This design was run with modified .lib files in place of the original ASAP7 PDK's. Gate delays, capacitances and power were changed (see the excerpt below), so these are not the results of the original ASAP7. The PDK's .lef, .gds and wire RC files are unchanged.

==> config.mk <==
export PLATFORM = asap7
export DESIGN_NAME = vc_arbiter
export DESIGN_NICKNAME = d
export VERILOG_FILES = /design/src/rtl/vc_arbiter_pkg.sv /design/src/rtl/vc_wrr_grant.sv /design/src/rtl/vc_arbiter.sv
export SDC_FILE = /design/constraint.sdc
export NUM_CORES = 1
export LEC_CHECK = 0
export BUFFER_PORTS_ARGS = -buffer_cell BUFx2_ASAP7_75t_R
export CAP_MARGIN = 10
export CELL_PAD_IN_SITES_DETAIL_PLACEMENT = 0
export CELL_PAD_IN_SITES_GLOBAL_PLACEMENT = 1
export CORE_UTILIZATION = 30
export CORNER = TC
export CTS_CLUSTER_SIZE = 8
export DETAILED_ROUTE_END_ITERATION = 12
export PLACE_DENSITY = 0.69
export SLEW_MARGIN = 20
export SYNTH_ARGS = -nofsm -noshare
export SYNTH_HDL_FRONTEND = slang
export SYNTH_SLANG_ARGS = --single-unit
export TC_NLDM_LIB_FILES = /design/modified/asap7sc7p5t_AO_RVT_TT_nldm_211120.lib /design/modified/asap7sc7p5t_INVBUF_RVT_TT_nldm_220122.lib /design/modified/asap7sc7p5t_OA_RVT_TT_nldm_211120.lib /design/modified/asap7sc7p5t_SIMPLE_RVT_TT_nldm_211120.lib /design/modified/asap7sc7p5t_SEQ_RVT_TT_nldm_220123.lib
==> constraint.sdc <==
# times in ps, capacitances in fF
create_clock -name clk -period 700 [get_ports clk]
set_input_delay 70 -clock clk [delete_from_list [all_inputs] [get_ports clk]]
set_output_delay 70 -clock clk [all_outputs]
set_load 0.5 [all_outputs]
==> src/rtl/vc_arbiter_pkg.sv <==
// Shared transmission-layer definitions for the VC read-side arbiter.
// Holds the state encoding, the destination-select bit and default parameters.
package vc_arbiter_pkg;

  localparam int unsigned DATA_WIDTH_DEFAULT = 6;
  localparam int unsigned VC0_WEIGHT_DEFAULT = 4;
  localparam int unsigned RUN_WIDTH          = 4;

  typedef enum logic [1:0] {
    ST_INIT   = 2'd0,
    ST_IDLE   = 2'd1,
    ST_ACTIVE = 2'd2
  } arb_state_e;

  // One in-flight pop: valid bit plus the source VC (0 = VC0, 1 = VC1).
  typedef struct packed {
    logic valid;
    logic src;
  } pipe_stage_t;

  // Word MSB selects the destination FIFO (0 = D0, 1 = D1).
  function automatic int unsigned dest_bit(input int unsigned width);
    return width - 1;
  endfunction

endpackage

==> src/rtl/vc_wrr_grant.sv <==
// Weighted round-robin pop decision between VC0 and VC1.
// Grants are combinational so a pop reacts to the current empty/almost-full flags.
module vc_wrr_grant
  import vc_arbiter_pkg::*;
#(
  parameter int unsigned VC0_WEIGHT = VC0_WEIGHT_DEFAULT
) (
  input  logic clk,
  input  logic rst,
  input  logic flush,
  input  logic allow,
  input  logic empty_vc0,
  input  logic empty_vc1,
  output logic grant_vc0_c,
  output logic grant_vc1_c
);

  localparam logic [RUN_WIDTH-1:0] WEIGHT = RUN_WIDTH'(VC0_WEIGHT);

  logic [RUN_WIDTH-1:0] vc0_run_q;
  logic [RUN_WIDTH-1:0] vc0_run_d;
  logic                 run_at_weight;

  assign run_at_weight = (vc0_run_q >= WEIGHT);

  // VC0 wins contention until it has used its weight of consecutive grants.
  always_comb begin
    grant_vc0_c = 1'b0;
    grant_vc1_c = 1'b0;
    if (allow) begin
      if (!empty_vc0 && !empty_vc1) begin
        if (run_at_weight) begin
          grant_vc1_c = 1'b1;
        end else begin
          grant_vc0_c = 1'b1;
        end
      end else if (!empty_vc0) begin
        grant_vc0_c = 1'b1;
      end else if (!empty_vc1) begin
        grant_vc1_c = 1'b1;
      end
    end
  end

  always_comb begin
    vc0_run_d = vc0_run_q;
    if (flush || empty_vc1 || grant_vc1_c) begin
      vc0_run_d = '0;
    end else if (grant_vc0_c && !run_at_weight) begin
      vc0_run_d = vc0_run_q + RUN_WIDTH'(1);
    end
  end

  always_ff @(posedge clk or posedge rst) begin
    if (rst) begin
      vc0_run_q <= '0;
    end else begin
      vc0_run_q <= vc0_run_d;
    end
  end

endmodule

==> src/rtl/vc_arbiter.sv <==
// Drains the VC0/VC1 FIFOs and forwards each word to D0 or D1 by its MSB.
// Pop in cycle N, FIFO data valid in N+1, push presented in N+2.
module vc_arbiter
  import vc_arbiter_pkg::*;
#(
  parameter int unsigned data_width = DATA_WIDTH_DEFAULT,
  parameter int unsigned VC0_WEIGHT = VC0_WEIGHT_DEFAULT
) (
  input  logic                  clk,
  input  logic                  reset,
  input  logic                  init,
  input  logic                  empty_fifo_VC0,
  input  logic                  empty_fifo_VC1,
  input  logic [data_width-1:0] data_out_VC0,
  input  logic [data_width-1:0] data_out_VC1,
  input  logic                  almost_full_fifo_D0,
  input  logic                  almost_full_fifo_D1,
  output logic                  rd_enable_VC0,
  output logic                  rd_enable_VC1,
  output logic                  push_D0,
  output logic                  push_D1,
  output logic [data_width-1:0] data_out_arb,
  output logic                  idle_arb
);

  localparam int unsigned DEST_BIT = dest_bit(data_width);

  arb_state_e            state_q, state_d;
  pipe_stage_t           s1_q, s1_d;
  logic                  push_d0_q, push_d0_d;
  logic                  push_d1_q, push_d1_d;
  logic [data_width-1:0] data_q, data_d;
  logic                  idle_q, idle_d;

  logic                  grant_allow_c;
  logic                  grant_vc0_c;
  logic                  grant_vc1_c;
  logic                  any_grant_c;
  logic                  pipe_busy_c;
  logic [data_width-1:0] cap_word_c;

  // Destination is unknown before the pop, so either almost-full stalls all pops.
  assign grant_allow_c = init && (state_q != ST_INIT)
                      && !almost_full_fifo_D0 && !almost_full_fifo_D1;

  vc_wrr_grant #(
    .VC0_WEIGHT(VC0_WEIGHT)
  ) u_grant (
    .clk        (clk),
    .rst        (reset),
    .flush      (!init),
    .allow      (grant_allow_c),
    .empty_vc0  (empty_fifo_VC0),
    .empty_vc1  (empty_fifo_VC1),
    .grant_vc0_c(grant_vc0_c),
    .grant_vc1_c(grant_vc1_c)
  );

  assign any_grant_c = grant_vc0_c | grant_vc1_c;
  assign pipe_busy_c = s1_q.valid | push_d0_q | push_d1_q;
  assign cap_word_c  = s1_q.src ? data_out_VC1 : data_out_VC0;

  always_comb begin
    state_d   = state_q;
    s1_d      = '0;
    push_d0_d = 1'b0;
    push_d1_d = 1'b0;
    data_d    = data_q;
    idle_d    = 1'b0;

    if (!init) begin
      // Flush: in-flight words are dropped and the output word returns to 0.
      state_d = ST_INIT;
      data_d  = '0;
    end else begin
      unique case (state_q)
        ST_INIT:   state_d = ST_IDLE;
        ST_IDLE:   if (any_grant_c) state_d = ST_ACTIVE;
        ST_ACTIVE: if (!any_grant_c && !pipe_busy_c) state_d = ST_IDLE;
        default:   state_d = ST_INIT;
      endcase

      s1_d.valid = any_grant_c;
      s1_d.src   = grant_vc1_c;

      if (s1_q.valid) begin
        data_d    = cap_word_c;
        push_d0_d = !cap_word_c[DEST_BIT];
        push_d1_d =  cap_word_c[DEST_BIT];
      end
    end

    idle_d = empty_fifo_VC0 && empty_fifo_VC1 && !any_grant_c && !pipe_busy_c;
  end

  always_ff @(posedge clk or posedge reset) begin
    if (reset) begin
      state_q   <= ST_INIT;
      s1_q      <= '0;
      push_d0_q <= 1'b0;
      push_d1_q <= 1'b0;
      data_q    <= '0;
      idle_q    <= 1'b1;
    end else begin
      state_q   <= state_d;
      s1_q      <= s1_d;
      push_d0_q <= push_d0_d;
      push_d1_q <= push_d1_d;
      data_q    <= data_d;
      idle_q    <= idle_d;
    end
  end

  // Pops follow the current flags; pushes are masked the moment init drops.
  assign rd_enable_VC0 = grant_vc0_c;
  assign rd_enable_VC1 = grant_vc1_c;
  assign push_D0       = push_d0_q & init;
  assign push_D1       = push_d1_q & init;
  assign data_out_arb  = data_q;
  assign idle_arb      = idle_q;

endmodule

==> asap7_excerpts/config.mk <==
# Some lines of asap7/config.mk
# A value set with ?= is a default, which the design's own settings replace.
export DONT_USE_CELLS          = *x1p*_ASAP7* *xp*_ASAP7*
export DONT_USE_CELLS          += SDF* ICG*
export MIN_ROUTING_LAYER       ?= M2
export MIN_CLK_ROUTING_LAYER   ?= M4
export MAX_ROUTING_LAYER       ?= M7
==> asap7_excerpts/tech.lef <==
# Some lines of asap7/lef/asap7_tech_1x_201209.lef
LAYER M2
  TYPE ROUTING ;
  DIRECTION HORIZONTAL ;
  WIDTH 0.018 ;
  PITCH 0.045 0.036 ;
END M2
LAYER M3
  TYPE ROUTING ;
  DIRECTION VERTICAL ;
  PITCH 0.036 ;
  WIDTH 0.018 ;
END M3
LAYER M4
  TYPE ROUTING ;
  DIRECTION HORIZONTAL ;
  PITCH 0.048 ;
  WIDTH 0.024 ;
END M4
LAYER M5
  TYPE ROUTING ;
  DIRECTION VERTICAL ;
  PITCH 0.048 ;
  WIDTH 0.024 ;
END M5
LAYER M6
  TYPE ROUTING ;
  DIRECTION HORIZONTAL ;
  PITCH 0.064 ;
  WIDTH 0.032 ;
END M6
LAYER M7
  TYPE ROUTING ;
  DIRECTION VERTICAL ;
  PITCH 0.064 ;
  WIDTH 0.032 ;
  TYPE ROUTING ;
  DIRECTION VERTICAL ;
END M7
# Some lines of asap7/lef/asap7sc7p5t_28_R_1x_220121a.lef
SITE asap7sc7p5t
  CLASS CORE ;
  SIZE 0.054 BY 0.270 ;
END asap7sc7p5t
==> asap7_excerpts/setRC.tcl <==
# Some lines of asap7/setRC.tcl
# kohm/um and fF/um, for estimates until the routed wires are extracted.
set_layer_rc -layer M2 -resistance 4.62311E-02 -capacitance 1.84542E-01
set_layer_rc -layer M3 -resistance 3.63251E-02 -capacitance 1.53955E-01
set_layer_rc -layer M4 -resistance 2.03083E-02 -capacitance 1.89434E-01
set_layer_rc -layer M5 -resistance 1.93005E-02 -capacitance 1.71593E-01
set_layer_rc -layer M6 -resistance 1.18619E-02 -capacitance 1.76146E-01
set_layer_rc -layer M7 -resistance 1.25311E-02 -capacitance 1.47030E-01
set_wire_rc -signal -resistance 3.23151E-02 -capacitance 1.73323E-01
set_wire_rc -clock -resistance 5.13971E-02 -capacitance 1.44549E-01
==> asap7_excerpts/modified/cells.lib <==
/* Modified .lib (not the original ASAP7 values) */
/* Excerpt of the modified library that the flow read. It holds, for a selection of cell families,
   the type with the most total area after synthesis of run 1. It also covers part of the worst
   setup path after synthesis of run 1. Some of that path's arcs have their delay table, with only
   the index points near the path's slews and loads. Where several tables fit an arc's edges, the
   slowest sets its delay; tables that set no delay on this path are left out. Further tables are
   examples, with their first few index points only. All files have the units and conditions of the
   first. Other cells, attributes and tables are omitted. */
/* /design/modified/asap7sc7p5t_AO_RVT_TT_nldm_211120.lib (modified) */
library (asap7sc7p5t_AO_RVT_TT_nldm_211120) {
  delay_model : table_lookup;
  capacitive_load_unit (1,ff);
  leakage_power_unit : "1pW";
  time_unit : "1ps";
  voltage_unit : "1V";
  nom_voltage : 0.7;
  lu_table_template (delay_template_7x7_x1) {
    variable_1 : input_net_transition;
    variable_2 : total_output_net_capacitance;
  }
  cell (AO211x2_ASAP7_75t_R) {
    area : 0.23328;
    pin (Y) {
      direction : output;
      function : "(A1 * A2) + (B) + (C)";
      timing () {
        related_pin : "A2";
        timing_sense : positive_unate;
        timing_type : combinational;
        cell_fall (delay_template_7x7_x1) {
          index_1 ("20, 40");
          index_2 ("1.44, 2.88");
          values ( \
            "41.9674, 47.2629", \
            "47.4179, 52.7983" \
          );
        }
      }
    }
    pin (A1) {
      direction : input;
      capacitance : 0.741815;
    }
    pin (A2) {
      direction : input;
      capacitance : 0.69896;
    }
    pin (B) {
      direction : input;
      capacitance : 0.67251;
    }
    pin (C) {
      direction : input;
      capacitance : 0.705093;
    }
  }
  cell (AO21x1_ASAP7_75t_R) {
    area : 0.08748;
    leakage_power () {
      value : 67.9465;
    }
    pin (Y) {
      direction : output;
      function : "(A1 * A2) + (B)";
    }
    pin (A1) {
      direction : input;
      capacitance : 0.45594;
    }
    pin (A2) {
      direction : input;
      capacitance : 0.467416;
    }
    pin (B) {
      direction : input;
      capacitance : 0.468004;
    }
  }
  cell (AO32x1_ASAP7_75t_R) {
    area : 0.11664;
    pin (Y) {
      direction : output;
      function : "(A1 * A2 * A3) + (B1 * B2)";
      timing () {
        related_pin : "B1";
        timing_sense : positive_unate;
        timing_type : combinational;
        when : "(A1 * A2 * !A3 * B2)";
        cell_fall (delay_template_7x7_x1) {
          index_1 ("5, 10");
          index_2 ("0.72, 1.44");
          values ( \
            "43.0452, 48.2733", \
            "45.2061, 50.6044" \
          );
        }
      }
    }
    pin (A1) {
      direction : input;
      capacitance : 0.411967;
    }
    pin (A2) {
      direction : input;
      capacitance : 0.341835;
    }
    pin (A3) {
      direction : input;
      capacitance : 0.381568;
    }
    pin (B1) {
      direction : input;
      capacitance : 0.363302;
    }
    pin (B2) {
      direction : input;
      capacitance : 0.328929;
    }
  }
}
/* /design/modified/asap7sc7p5t_INVBUF_RVT_TT_nldm_220122.lib (modified) */
library (asap7sc7p5t_INVBUF_RVT_TT_nldm_211120) {
  lu_table_template (delay_template_7x7_x1) {
    variable_1 : input_net_transition;
    variable_2 : total_output_net_capacitance;
  }
  cell (BUFx2_ASAP7_75t_R) {
    area : 0.0729;
    leakage_power () {
      value : 62.756;
    }
    pin (Y) {
      direction : output;
      function : "A";
    }
    pin (A) {
      direction : input;
      capacitance : 0.496879;
    }
  }
  cell (BUFx3_ASAP7_75t_R) {
    area : 0.08748;
    pin (Y) {
      direction : output;
      function : "A";
      timing () {
        related_pin : "A";
        timing_sense : positive_unate;
        timing_type : combinational;
        cell_fall (delay_template_7x7_x1) {
          index_1 ("5, 10, 20");
          index_2 ("1.44, 2.88");
          values ( \
            "22.2969, 25.2814", \
            "24.5661, 27.559", \
            "29.5102, 32.4768" \
          );
        }
      }
    }
    pin (A) {
      direction : input;
      capacitance : 0.585519;
    }
  }
  cell (INVx1_ASAP7_75t_R) {
    area : 0.04374;
    leakage_power () {
      value : 24.0446;
    }
    pin (Y) {
      direction : output;
      function : "!A";
      timing () {
        related_pin : "A";
        timing_sense : negative_unate;
        timing_type : combinational;
        cell_rise (delay_template_7x7_x1) {
          index_1 ("5, 10, 20");
          index_2 ("0.72, 1.44");
          values ( \
            "8.42672, 12.0063", \
            "10.6132, 14.1714", \
            "14.1437, 18.6277" \
          );
        }
      }
    }
    pin (A) {
      direction : input;
      capacitance : 0.619928;
    }
  }
}
/* /design/modified/asap7sc7p5t_OA_RVT_TT_nldm_211120.lib (modified) */
library (asap7sc7p5t_OA_RVT_TT_nldm_211120) {
  lu_table_template (delay_template_7x7_x1) {
    variable_1 : input_net_transition;
    variable_2 : total_output_net_capacitance;
  }
  cell (OA211x2_ASAP7_75t_R) {
    area : 0.11664;
    leakage_power () {
      value : 104.574;
    }
    pin (Y) {
      direction : output;
      function : "(A1 * B * C) + (A2 * B * C)";
      timing () {
        related_pin : "A1";
        timing_sense : positive_unate;
        timing_type : combinational;
        cell_rise (delay_template_7x7_x1) {
          index_1 ("5, 10, 20");
          index_2 ("1.44, 2.88");
          values ( \
            "34.1245, 39.5552", \
            "35.9522, 41.3897", \
            "39.9669, 45.3848" \
          );
        }
      }
    }
    pin (A1) {
      direction : input;
      capacitance : 0.434402;
    }
    pin (A2) {
      direction : input;
      capacitance : 0.460048;
    }
    pin (B) {
      direction : input;
      capacitance : 0.350493;
    }
    pin (C) {
      direction : input;
      capacitance : 0.359964;
    }
  }
}
/* /design/modified/asap7sc7p5t_SIMPLE_RVT_TT_nldm_211120.lib (modified) */
library (asap7sc7p5t_SIMPLE_RVT_TT_nldm_211120) {
  lu_table_template (delay_template_7x7_x1) {
    variable_1 : input_net_transition;
    variable_2 : total_output_net_capacitance;
  }
  power_lut_template (power_template_7x7_x1) {
    variable_1 : input_transition_time;
    variable_2 : total_output_net_capacitance;
  }
  cell (AND2x2_ASAP7_75t_R) {
    area : 0.08748;
    leakage_power () {
      value : 65.9058;
    }
    pin (Y) {
      direction : output;
      function : "(A * B)";
      timing () {
        related_pin : "A";
        timing_sense : positive_unate;
        timing_type : combinational;
        cell_fall (delay_template_7x7_x1) {
          index_1 ("20, 40");
          index_2 ("1.44, 2.88");
          values ( \
            "25.6738, 28.8168", \
            "32.3808, 35.6143" \
          );
        }
      }
      internal_power () {
        related_pin : "B";
        rise_power (power_template_7x7_x1) {
          index_1 ("5, 10, 20");
          index_2 ("1.44, 2.88");
          values ( \
            "0.208365, 0.217799", \
            "0.204341, 0.21367", \
            "0.197091, 0.202506" \
          );
        }
      }
    }
    pin (A) {
      direction : input;
      capacitance : 0.507492;
    }
    pin (B) {
      direction : input;
      capacitance : 0.552638;
    }
  }
  cell (NAND2x1_ASAP7_75t_R) {
    area : 0.08748;
    leakage_power () {
      value : 37.4066;
    }
    pin (Y) {
      direction : output;
      function : "(!A) + (!B)";
      timing () {
        related_pin : "A";
        timing_sense : negative_unate;
        timing_type : combinational;
        cell_rise (delay_template_7x7_x1) {
          index_1 ("5, 10, 20");
          index_2 ("0.72, 1.44, 2.88");
          values ( \
            "10.6884, 13.7415, 19.6965", \
            "12.4553, 15.6086, 21.5437", \
            "16.2232, 19.3171, 25.3257" \
          );
        }
      }
      internal_power () {
        related_pin : "B";
        rise_power (power_template_7x7_x1) {
          index_1 ("5, 10");
          index_2 ("0.72, 1.44, 2.88");
          values ( \
            "0.283087, 0.294348, 0.303468", \
            "0.27195, 0.280773, 0.290978" \
          );
        }
      }
    }
    pin (A) {
      direction : input;
      capacitance : 0.990183;
    }
    pin (B) {
      direction : input;
      capacitance : 0.990331;
    }
  }
  cell (NOR2x1_ASAP7_75t_R) {
    area : 0.08748;
    leakage_power () {
      value : 52.5202;
    }
    pin (Y) {
      direction : output;
      function : "(!A * !B)";
      timing () {
        related_pin : "A";
        timing_sense : negative_unate;
        timing_type : combinational;
        cell_rise (delay_template_7x7_x1) {
          index_1 ("5, 10");
          index_2 ("0.72, 1.44, 2.88");
          values ( \
            "10.2557, 13.356, 19.4637", \
            "11.9173, 15.042, 21.1814" \
          );
        }
      }
    }
    pin (A) {
      direction : input;
      capacitance : 0.921251;
    }
    pin (B) {
      direction : input;
      capacitance : 0.935806;
    }
  }
  cell (OR3x1_ASAP7_75t_R) {
    area : 0.08748;
    leakage_power () {
      value : 78.0413;
    }
    pin (Y) {
      direction : output;
      function : "(A) + (B) + (C)";
    }
    pin (A) {
      direction : input;
      capacitance : 0.621084;
    }
    pin (B) {
      direction : input;
      capacitance : 0.580715;
    }
    pin (C) {
      direction : input;
      capacitance : 0.581015;
    }
  }
  cell (OR3x2_ASAP7_75t_R) {
    area : 0.10206;
    pin (Y) {
      direction : output;
      function : "(A) + (B) + (C)";
      timing () {
        related_pin : "B";
        timing_sense : positive_unate;
        timing_type : combinational;
        cell_fall (delay_template_7x7_x1) {
          index_1 ("10, 20");
          index_2 ("1.44, 2.88");
          values ( \
            "55.6103, 62.126", \
            "59.336, 65.854" \
          );
        }
      }
    }
    pin (A) {
      direction : input;
      capacitance : 0.621033;
    }
    pin (B) {
      direction : input;
      capacitance : 0.578668;
    }
    pin (C) {
      direction : input;
      capacitance : 0.609494;
    }
  }
  cell (TIEHIx1_ASAP7_75t_R) {
    area : 0.04374;
    leakage_power () {
      value : 0.552405;
    }
    pin (H) {
      direction : output;
      function : "1";
    }
  }
}
/* /design/modified/asap7sc7p5t_SEQ_RVT_TT_nldm_220123.lib (modified) */
library (asap7sc7p5t_SEQ_RVT_TT_nldm_220123) {
  lu_table_template (delay_template_7x7) {
    variable_1 : input_net_transition;
    variable_2 : total_output_net_capacitance;
  }
  power_lut_template (passive_power_template_7x1) {
    variable_1 : input_transition_time;
  }
  cell (DFFASRHQNx1_ASAP7_75t_R) {
    area : 0.37908;
    leakage_power () {
      value : 152.934;
    }
    pin (QN) {
      direction : output;
      function : "IQN";
      timing () {
        related_pin : "CLK";
        timing_sense : non_unate;
        timing_type : rising_edge;
        cell_fall (delay_template_7x7) {
          index_1 ("5, 10");
          index_2 ("1.44, 2.88, 5.76");
          values ( \
            "53.4824, 61.8388, 74.1937", \
            "55.0693, 63.4298, 75.7845" \
          );
        }
      }
    }
    pin (CLK) {
      direction : input;
      capacitance : 0.453641;
      internal_power () {
        when : "(!D * !RESETN * !SETN * !QN)";
        rise_power (passive_power_template_7x1) {
          index_1 ("5, 10");
          values ( \
            "0.501986, 0.496523" \
          );
        }
      }
    }
    pin (D) {
      direction : input;
      capacitance : 0.550445;
    }
    pin (RESETN) {
      direction : input;
      capacitance : 0.724994;
    }
    pin (SETN) {
      direction : input;
      capacitance : 1.05786;
    }
    ff (IQN,IQNN) {
      clear : "!SETN";
      clocked_on : "CLK";
      next_state : "!D";
      preset : "!RESETN";
    }
  }
}
The following results are with the modified .lib, not the original.
# Cells and area after synthesis of run 1, for the excerpt's cell types
# synth_cell_usage
cell_type	count	area_um2
DFFASRHQNx1	17	6.444
AND2x2	11	0.962
NAND2x1	11	0.962
INVx1	19	0.831
OA211x2	5	0.583
AO21x1	6	0.525
BUFx2	7	0.510
OR3x1	5	0.437
AO211x2	1	0.233
NOR2x1	2	0.175
AO32x1	1	0.117
OR3x2	1	0.102
BUFx3	1	0.087
TIEHIx1	1	0.044
other types (8)	14	1.691
total	102	13.705

# Cell delays on the worst setup path before layout of run 1
# No wires, ideal clock.
# synth_launch
path_kind	register to register
launch_clk_at_ps	0.0
# synth_path_arcs
cell_type	pins	edge_in_out	input_transition_ps	fanout	output_load_fF	cell_delay_ps
DFFASRHQNx1	CLK->QN	rise->fall	0.0	5	3.05	61.0
AO211x2	A2->Y	fall->fall	36.1	3	1.73	47.4
OR3x2	B->Y	fall->fall	18.4	4	2.56	63.8
AND2x2	A->Y	fall->fall	29.2	2	1.23	28.3
AO32x1	B1->Y	fall->fall	9.9	1	0.59	44.2
BUFx3	A->Y	fall->fall	17.0	1	0.55	26.2
# synth_path_end
arrival_ps	270.9
required_time_ps	692.3
path_slack_ps	421.4

The following results are with the modified .lib, not the original.
==> results.toml, run 1 <==
[drt]
firstDrtPassIters = 2
drt_iter0_markers = 16
finalWirelength_um = 247
num_vias = 984
postRouteAntennaNets = 0
route.detailed.vias_per_inst = 5.15
drc = 0
detail_route.wl_per_cell_um = 1.29

[yosys]
seq_area_frac_synth = 0.470
synth_cell_types = 22
synth_commonest_cells = "INVx1 (19), DFFASRHQNx1 (17), AND2x2 (11), NAND2x1 (11), BUFx2 (7)"
avgSynthCellArea_um2 = 0.134
synth_top_area_share = 0.470
yosys-top-cells-area = "DFFASRHQNx1 (47%), AND2x2 (7.0%), NAND2x1 (7.0%)"
synth.largest_area_cell = "DFFASRHQNx1"
yosysWarnings = 1
synth.most_common_cell = "INVx1"
synth_seq_cells = 17
synthFlopType = "DFFASRHQNx1"
ys_async_sr_fraction = 1.00
syn-cell-area_um2 = 13.7
synthCells = 102

[critical_path]
cp.required_ps = 630
worstPathCellList = "AOI211x1, NAND2x1, AOI211x1, BUFx2"
worstPathArrival_ps = 275
cp_max_fo = 5
critPathTopFamily = "compound AO/OA/AOI/OAI gates"
r2r_cells = 4
cp-end-kind = "output pin"
regToRegStartpoint = "state_q[1]$_DFFE_PP0P_"
cp_common_cell = "AOI211x1"
reg2reg_to = "state_q[0]$_DFFE_PP0P_"
start_kind = "register"
max_stage_delay_ps = 73
slowest_stage = "DFFASRHQNx1"
critPathKind = "register to output pin"
ff2ff_setup_slack_ps = 431
crit_buf_inv = 1

[timing]
tightest_slew_ps = 175
setup-tns-final_ps = 0
slew_viol_final = 0
final_hold_viol_count = 0
finalCritPeriodShare = 0.492
holdWs_ps = 44.2
fin_skew_ps = 4.28
setup_viol = 0
maxSlewHeadroom = 0.452
period_needed_ps = 345
rsz0062_at_grt = "no"
max_freq_mhz = 2900

[global_routing]
grt_pass1_vias = 939
grt_pass1_wl_um = 417
grt_max_degree = 18
track_usage = 0.0418
overflow = 0

[clocking]
cts.htree.levels = 1
cts_buffers = 3
ctsResizeCount = 0
postCtsSetupBuffers = 0
tritoncts = "done"
cts.sinks = 17
insertion_delay_ps = 59
holdBufCountCts = 0
cts_root_buffer = "BUFx2"
clkTransAtPathRegs_ps = 39
clock_path_buffers = 2

[finish]
n_antenna_cell = 0
stdcell_count = 191
nets = 163
drive_gt1_frac = 0.371
post-route-util = 0.406
area_delta_synth_final_pct = 28.5

[die]
start_util = 0.316
placementRows = 24
io_pins = 30
die_area_um2 = 76.7
core_area_um2 = 43.4
die_w_um = 8.76
die_height_um = 8.76

[placement]
dp_hpwl_um = 196
gp_congestion = 0.502
post-place-cells = 187
io_buffers = 29

[hold_path]
min_to = "push_d0_q$_DFF_PP0_"
min_from = "data_out_VC1[5]"
hold_path_class = "input port to register"
whs_path_depth = 3

[power_and_ir_drop]
p_leak_nw = 5.77
p_per_area_mw_per_mm2 = 3370
total_power_mw = 0.0594
peakVddDrop_uv = 593

[flow_run]
drv_cap = 0

[status]
status = "completed"
==> cell families (layout without fill, tap and decap cells) <==
group	after synthesis	after routing	synth area share
buffers and inverters	27	52	0.104
and+or+nand+nor	38	38	0.248
DFF	17	17	0.470
AOI/OAI and AO/OA	19	19	0.174
other	1	17	0.00319
==> layer usage <==
metal / share of wire / wire [um] / GRT usage / up-vias
M1: - / - / - / 390
M2: 0.43 / 107 / 0.0977 / 530
M3: 0.42 / 103 / 0.0717 / 50
M4: 0.089 / 22 / 0.0155 / 14
M5: 0.053 / 13 / 0.0219 / 0
M6: 0 / 0 / 0 / 0
M7: 0 / 0 / 0 / -
==> registers in the layout, summed over array words and instances, names as in the netlist <==
| name | count |
|---|---|
| state_q | 2 |
| push_d1_q | 1 |
| s1_q | 2 |
| data_out_arb | 6 |
| u_grant.vc0_run_q | 4 |
| push_d0_q | 1 |
| idle_arb | 1 |
==> worst max path at each step <==
stage	endpoint	slack, ps	start	cells after the start
final	rd_enable_VC0	355	state_q[1]$_DFFE_PP0P_	4
after global routing	rd_enable_VC0	341	state_q[1]$_DFFE_PP0P_	4
after CTS	rd_enable_VC0	352	state_q[1]$_DFFE_PP0P_	4
after detailed placement	state_q[0]$_DFFE_PP0P_	376	init	5
after global placement	state_q[0]$_DFFE_PP0P_	383	init	5
after floorplan	state_q[0]$_DFFE_PP0P_	421	state_q[1]$_DFFE_PP0P_	5
==> report_power, final <==
part	leakage, nW	total [mW]	internal (mW)	switching, mW
clock	0.126	0.0151	0.00654	0.00856
combinational	4.33	0.0101	0.00574	0.00433
sequential	1.32	0.0342	0.0333	0.000884
==> stage by stage <==
stage / worst slack, ps / area, um^2
5_1_grt: 341 / 17.6
3_3_place_gp: 383 / 17.3
2_1_floorplan: 421 / 14.4
4_1_cts: 352 / 17.6
6_report: 355 / 17.6
3_5_place_dp: 376 / 17.3
==> worst register-to-register path, stage delays in order, from the launching register on <==
cell	delay (ps)
DFFASRHQNx1	75
AO211x2	52
OR3x2	68
AND2x2	30
AO32x1	45
==> placed cells by master, fill, tap and decap left out, drive strengths merged <==
cell type   n
AND3        4
AO32        1
TIEHI      17
AOI211      2
INV        19
NAND2      11
OR2         1
OA211       5
OR4         2
NOR2        2
BUF        33
OAI22       1
AOI221      1
AND2       11
OR3         6
AO21        6
AND4        1
DFFASRHQN  17
AO211       1
AOI21       2
==> layout make-up <==
class                           instances  area [um^2]
Sequential cell                        17         6.44
Multi-Input combinational cell         57         5.79
Timing Repair Buffer                   29         2.11
Clock buffer                            4        0.292
Inverter                               19        0.831
Fill cell                             231         25.8
Tap cell                               48         1.40
Tie cell                               17        0.744
No activity file was read; power rests on OpenSTA's default activity.
==> run 2, diff against run 1 <==
--- a/config.mk
+++ b/config.mk
@@ -13,7 +13,7 @@
 export CORNER = TC
 export CTS_CLUSTER_SIZE = 8
 export DETAILED_ROUTE_END_ITERATION = 12
-export PLACE_DENSITY = 0.69
+export PLACE_DENSITY = 0.71
 export SLEW_MARGIN = 20
 export SYNTH_ARGS = -nofsm -noshare
 export SYNTH_HDL_FRONTEND = slang
==> constraint.sdc (replaced) <==
# times in ps, capacitances in fF
create_clock -name clk -period 285 [get_ports clk]
set_input_delay 28.5 -clock clk [delete_from_list [all_inputs] [get_ports clk]]
set_output_delay 28.5 -clock clk [all_outputs]
set_load 0.5 [all_outputs]
The following results are with the modified .lib, not the original.
==> results.toml, run 2 (same netlist as run 1, synthesis figures left out) <==
[clocking]
insertion_delay_ps = 60
tritoncts = "done"
cts_root_buffer = "BUFx2"
clkTransAtPathRegs_ps = 40
cts.htree.levels = 1
cts_buffers = 3
cts.sinks = 17
holdBufCountCts = 0
clock_path_buffers = 2

[finish]
area.sequential_um2 = 6.44
largest_reg_flops = 6
nets = 176
drive_gt1_frac = 0.423
area_delta_synth_final_pct = 37.0
multi_input_area_um2 = 5.79
n_antenna_cell = 0
mostFrequentLayoutCells = "BUFx2 (31), INVx1 (19), DFFASRHQNx1 (17), TIEHIx1 (17), BUFx3 (15)"
layout_commonest_cell = "BUFx2"
post-route-util = 0.433
fillers = 245
stdcell_count = 204
design_area_um2 = 18.8

[critical_path]
r2r_cells = 5
endpoint = "rd_enable_VC0"
critPathKind = "register to output pin"
ff2ff_setup_slack_ps = 5
worstPathArrival_ps = 253
startpoint = "state_q[1]$_DFFE_PP0P_"
reg2reg_to = "state_q[0]$_DFFE_PP0P_"
start_kind = "register"
cp.required_ps = 257
cp_max_fo = 2
cp-end-kind = "output pin"
regToRegStartpoint = "state_q[1]$_DFFE_PP0P_"

[drt]
drt_iter0_markers = 21
postRouteAntennaNets = 0
wl_m3_um = 126
finalWirelength_um = 276
num_vias = 1032
drc = 0
firstDrtPassIters = 2
route.detailed.vias_per_inst = 5.06
detail_route.wl_per_cell_um = 1.35
m2_length_um = 113
m4_length_um = 27

[die]
io_pins = 30
start_util = 0.316
die_height_um = 8.76
core_area_um2 = 43.4
die_w_um = 8.76
die_area_um2 = 76.7
placementRows = 24

[power_and_ir_drop]
internal_power_mw = 0.114
power_frac_clock = 0.254
sw_frac_of_total = 0.236
p_sw_mw = 0.0354
p_per_area_mw_per_mm2 = 7980
p_leak_nw = 6.84
peakVddDrop_uv = 1560
comb_power_share = 0.191
pwr-share-seq = 0.555
total_power_mw = 0.150

[timing]
rsz0062_at_grt = "yes"
fin_skew_ps = 4.11
tightest_slew_ps = 178
final_hold_viol_count = 0
max_freq_mhz = 3550
finalCritPeriodShare = 0.987
period_needed_ps = 281
setup_viol = 0
setup-tns-final_ps = 0
maxSlewHeadroom = 0.445
slew_viol_final = 0

[global_routing]
grt_pass1_wl_um = 444
track_usage = 0.0455
overflow = 0
grt_max_degree = 18
grt_pass1_vias = 989

[hold_path]
hold_path_class = "input port to register"

[placement]
io_buffers = 29
gp_congestion = 0.510
post-place-cells = 189
dp_hpwl_um = 210
placed_area_um2 = 17.5

[status]
status = "completed"

[flow_run]
drv_cap = 0
run 2: power by group through the flow:
stage | logic (mW) | clock network, mW | registers [mW]
after floorplan | 0.0189 | 0 | 0.0865
after global placement | 0.0258 | 0 | 0.0866
after detailed placement | 0.0258 | 0 | 0.0867
after CTS | 0.0277 | 0.0386 | 0.0833
after global routing | 0.0302 | 0.0403 | 0.0833
final | 0.0286 | 0.0380 | 0.0832
run 2: layout make-up:
cell class                      count  area share
Sequential cell                    17       0.343
Multi-Input combinational cell     57       0.308
Timing Repair Buffer               42       0.175
Tap cell                           48      0.0745
Inverter                           19      0.0443
Tie cell                           17      0.0396
Clock buffer                        4      0.0155
run 2: how the worst min path moves through the flow:
stage	slack, ps	endpoint	from	cells past startpoint
after floorplan	48	push_d0_q$_DFF_PP0_	data_out_VC1[5]	2
after global placement	69	u_grant.vc0_run_q[2]$_DFFE_PP0P_	u_grant.vc0_run_q[2]$_DFFE_PP0P_	1
after detailed placement	68	u_grant.vc0_run_q[3]$_DFFE_PP0P_	u_grant.vc0_run_q[3]$_DFFE_PP0P_	2
after CTS	2	push_d0_q$_DFF_PP0_	data_out_VC1[5]	3
after global routing	3	push_d0_q$_DFF_PP0_	data_out_VC1[5]	3
final	3	push_d0_q$_DFF_PP0_	data_out_VC1[5]	3
run 2: metrics by stage:
step	worst slack, ps	hold slack (ps)
after global routing	-5.96	2.89
after floorplan	6.42	47.8
after detailed placement	24.6	68.3
after global placement	28.1	68.5
final	3.62	2.51
after CTS	-3.12	2.20
run 2: critical path: stages, from the launching register on:
cell and delay, ps:
DFFASRHQNx1 63, AOI211x1 42, NAND2x1 30, AOI211x1 22, BUFx3 36
run 2: metal layers:
layer	global-route usage	up-vias	share of wire
M7	0	-	0
M3	0.0862	71	0.46
M5	0.0157	0	0.033
M6	0	0	0
M4	0.0172	11	0.098
M2	0.104	534	0.41
M1	-	416	-
run 2: timing repair:
item / 4_1_cts / 5_1_grt
endpoints found under the setup margin: 2 / 3
setup buffers: 3 / 8
pin swaps: 2 / 9
gates resized for setup: 0 / 2
==> run 3, diff against run 2 <==
--- a/config.mk
+++ b/config.mk
@@ -14,6 +14,7 @@
 export CTS_CLUSTER_SIZE = 8
 export DETAILED_ROUTE_END_ITERATION = 12
 export PLACE_DENSITY = 0.71
+export RECOVER_POWER = 100
 export SLEW_MARGIN = 20
 export SYNTH_ARGS = -nofsm -noshare
 export SYNTH_HDL_FRONTEND = slang
The following results are with the modified .lib, not the original.
==> results.toml, run 3 (same netlist as run 1, synthesis figures left out) <==
[status]
status = "completed"

[timing]
tightest_slew_ps = 178
max_freq_mhz = 3550
holdWs_ps = 2.51
final_hold_viol_count = 0
period_needed_ps = 281
fin_skew_ps = 4.11
setup_viol = 0
slew_viol_final = 0
rsz0062_at_grt = "yes"
maxSlewHeadroom = 0.445
setup_ws_ps = 3.61
setup-tns-final_ps = 0
finalCritPeriodShare = 0.987

[placement]
gp_congestion = 0.510
post-place-ws_ps = 24.6
io_buffers = 29
dp_hpwl_um = 210
placed_area_um2 = 17.5
post-place-cells = 189

[finish]
drive_gt1_frac = 0.423
area_delta_synth_final_pct = 36.6
mostFrequentLayoutCells = "BUFx2 (35), INVx1 (19), DFFASRHQNx1 (17), TIEHIx1 (17)"
nets = 176
largest_reg_flops = 6
layout_commonest_cell = "BUFx2"
design_area_um2 = 18.7
post-route-util = 0.431
fillers = 244
n_antenna_cell = 0
stdcell_count = 204

[critical_path]
worstPathArrival_ps = 253
cp.required_ps = 257
reg2reg_to = "state_q[0]$_DFFE_PP0P_"
start_kind = "register"
r2r_cells = 5
critPathKind = "register to output pin"
ff2ff_setup_slack_ps = 5
regToRegStartpoint = "state_q[0]$_DFFE_PP0P_"
cp-end-kind = "output pin"
cp_max_fo = 2

[clocking]
cts_buffers = 3
cts_root_buffer = "BUFx2"
tritoncts = "done"
insertion_delay_ps = 60
holdBufCountCts = 0
cts.sinks = 17
cts.htree.levels = 1
clock_path_buffers = 2
clkTransAtPathRegs_ps = 40

[power_and_ir_drop]
p_per_area_mw_per_mm2 = 7980
p_leak_nw = 6.75
peakVddDrop_uv = 1560
total_power_mw = 0.149

[drt]
detail_route.wl_per_cell_um = 1.35
drt_iter0_markers = 20
m4_length_um = 27
m2_length_um = 113
num_vias = 1035
wl_m3_um = 126
postRouteAntennaNets = 0
finalWirelength_um = 276
route.detailed.vias_per_inst = 5.07
firstDrtPassIters = 2
drc = 0
route.top_layer_used = "M5"

[global_routing]
grt_pass1_wl_um = 444
overflow = 0
grt_pass1_vias = 989
track_usage = 0.0455
grt_max_degree = 18

[die]
io_pins = 30
start_util = 0.316
core_area_um2 = 43.4
die_area_um2 = 76.7
die_height_um = 8.76
placementRows = 24
die_w_um = 8.76

[hold_path]
min_from = "data_out_VC1[5]"
whs_path_depth = 3
min_to = "push_d0_q$_DFF_PP0_"
hold_path_class = "input port to register"

[flow_run]
drv_cap = 0
==> run 3: cell type report <==
| class | instances | area [um^2] | area share |
|---|---|---|---|
| Timing Repair Buffer | 42 | 3.22 | 0.172 |
| Tie cell | 17 | 0.744 | 0.0397 |
| Inverter | 19 | 0.831 | 0.0444 |
| Multi-Input combinational cell | 57 | 5.79 | 0.309 |
| Clock buffer | 4 | 0.292 | 0.0156 |
| Tap cell | 48 | 1.40 | 0.0748 |
| Sequential cell | 17 | 6.44 | 0.344 |
==> run 3: critical path: stages, from the launching register on <==
cell and delay [ps]:
DFFASRHQNx1 63, AOI211x1 42, NAND2x1 30, AOI211x1 22, BUFx3 36
==> run 3: power by group <==
group	internal (mW)	switching, mW	leakage (nW)
sequential	0.0818	0.00139	1.32
clock	0.0161	0.0219	0.126
combinational	0.0162	0.0121	5.31
==> run 3: what timing repair did <==
item                                    in CTS  in global routing
gates resized for setup                      0                  2
endpoints found under the setup margin       2                  3
pin swaps                                    2                  9
setup buffers                                3                  8
==> run 3: worst max path at each step <==
stage	start	end	slack (ps)	depth (start not counted)
floorplan	state_q[1]$_DFFE_PP0P_	state_q[0]$_DFFE_PP0P_	6	5
global route	state_q[1]$_DFFE_PP0P_	rd_enable_VC0	-6	4
finish	state_q[1]$_DFFE_PP0P_	rd_enable_VC0	4	4
global placement	state_q[1]$_DFFE_PP0P_	state_q[0]$_DFFE_PP0P_	28	4
detailed placement	state_q[1]$_DFFE_PP0P_	state_q[0]$_DFFE_PP0P_	25	4
CTS	state_q[0]$_DFFE_PP0P_	rd_enable_VC0	-3	4
==> run 3: metal layers <==
layer	vias up	GRT usage
M3	71	0.0862
M6	0	0
M1	416	-
M4	11	0.0172
M2	537	0.104
M7	-	0
M5	0	0.0157
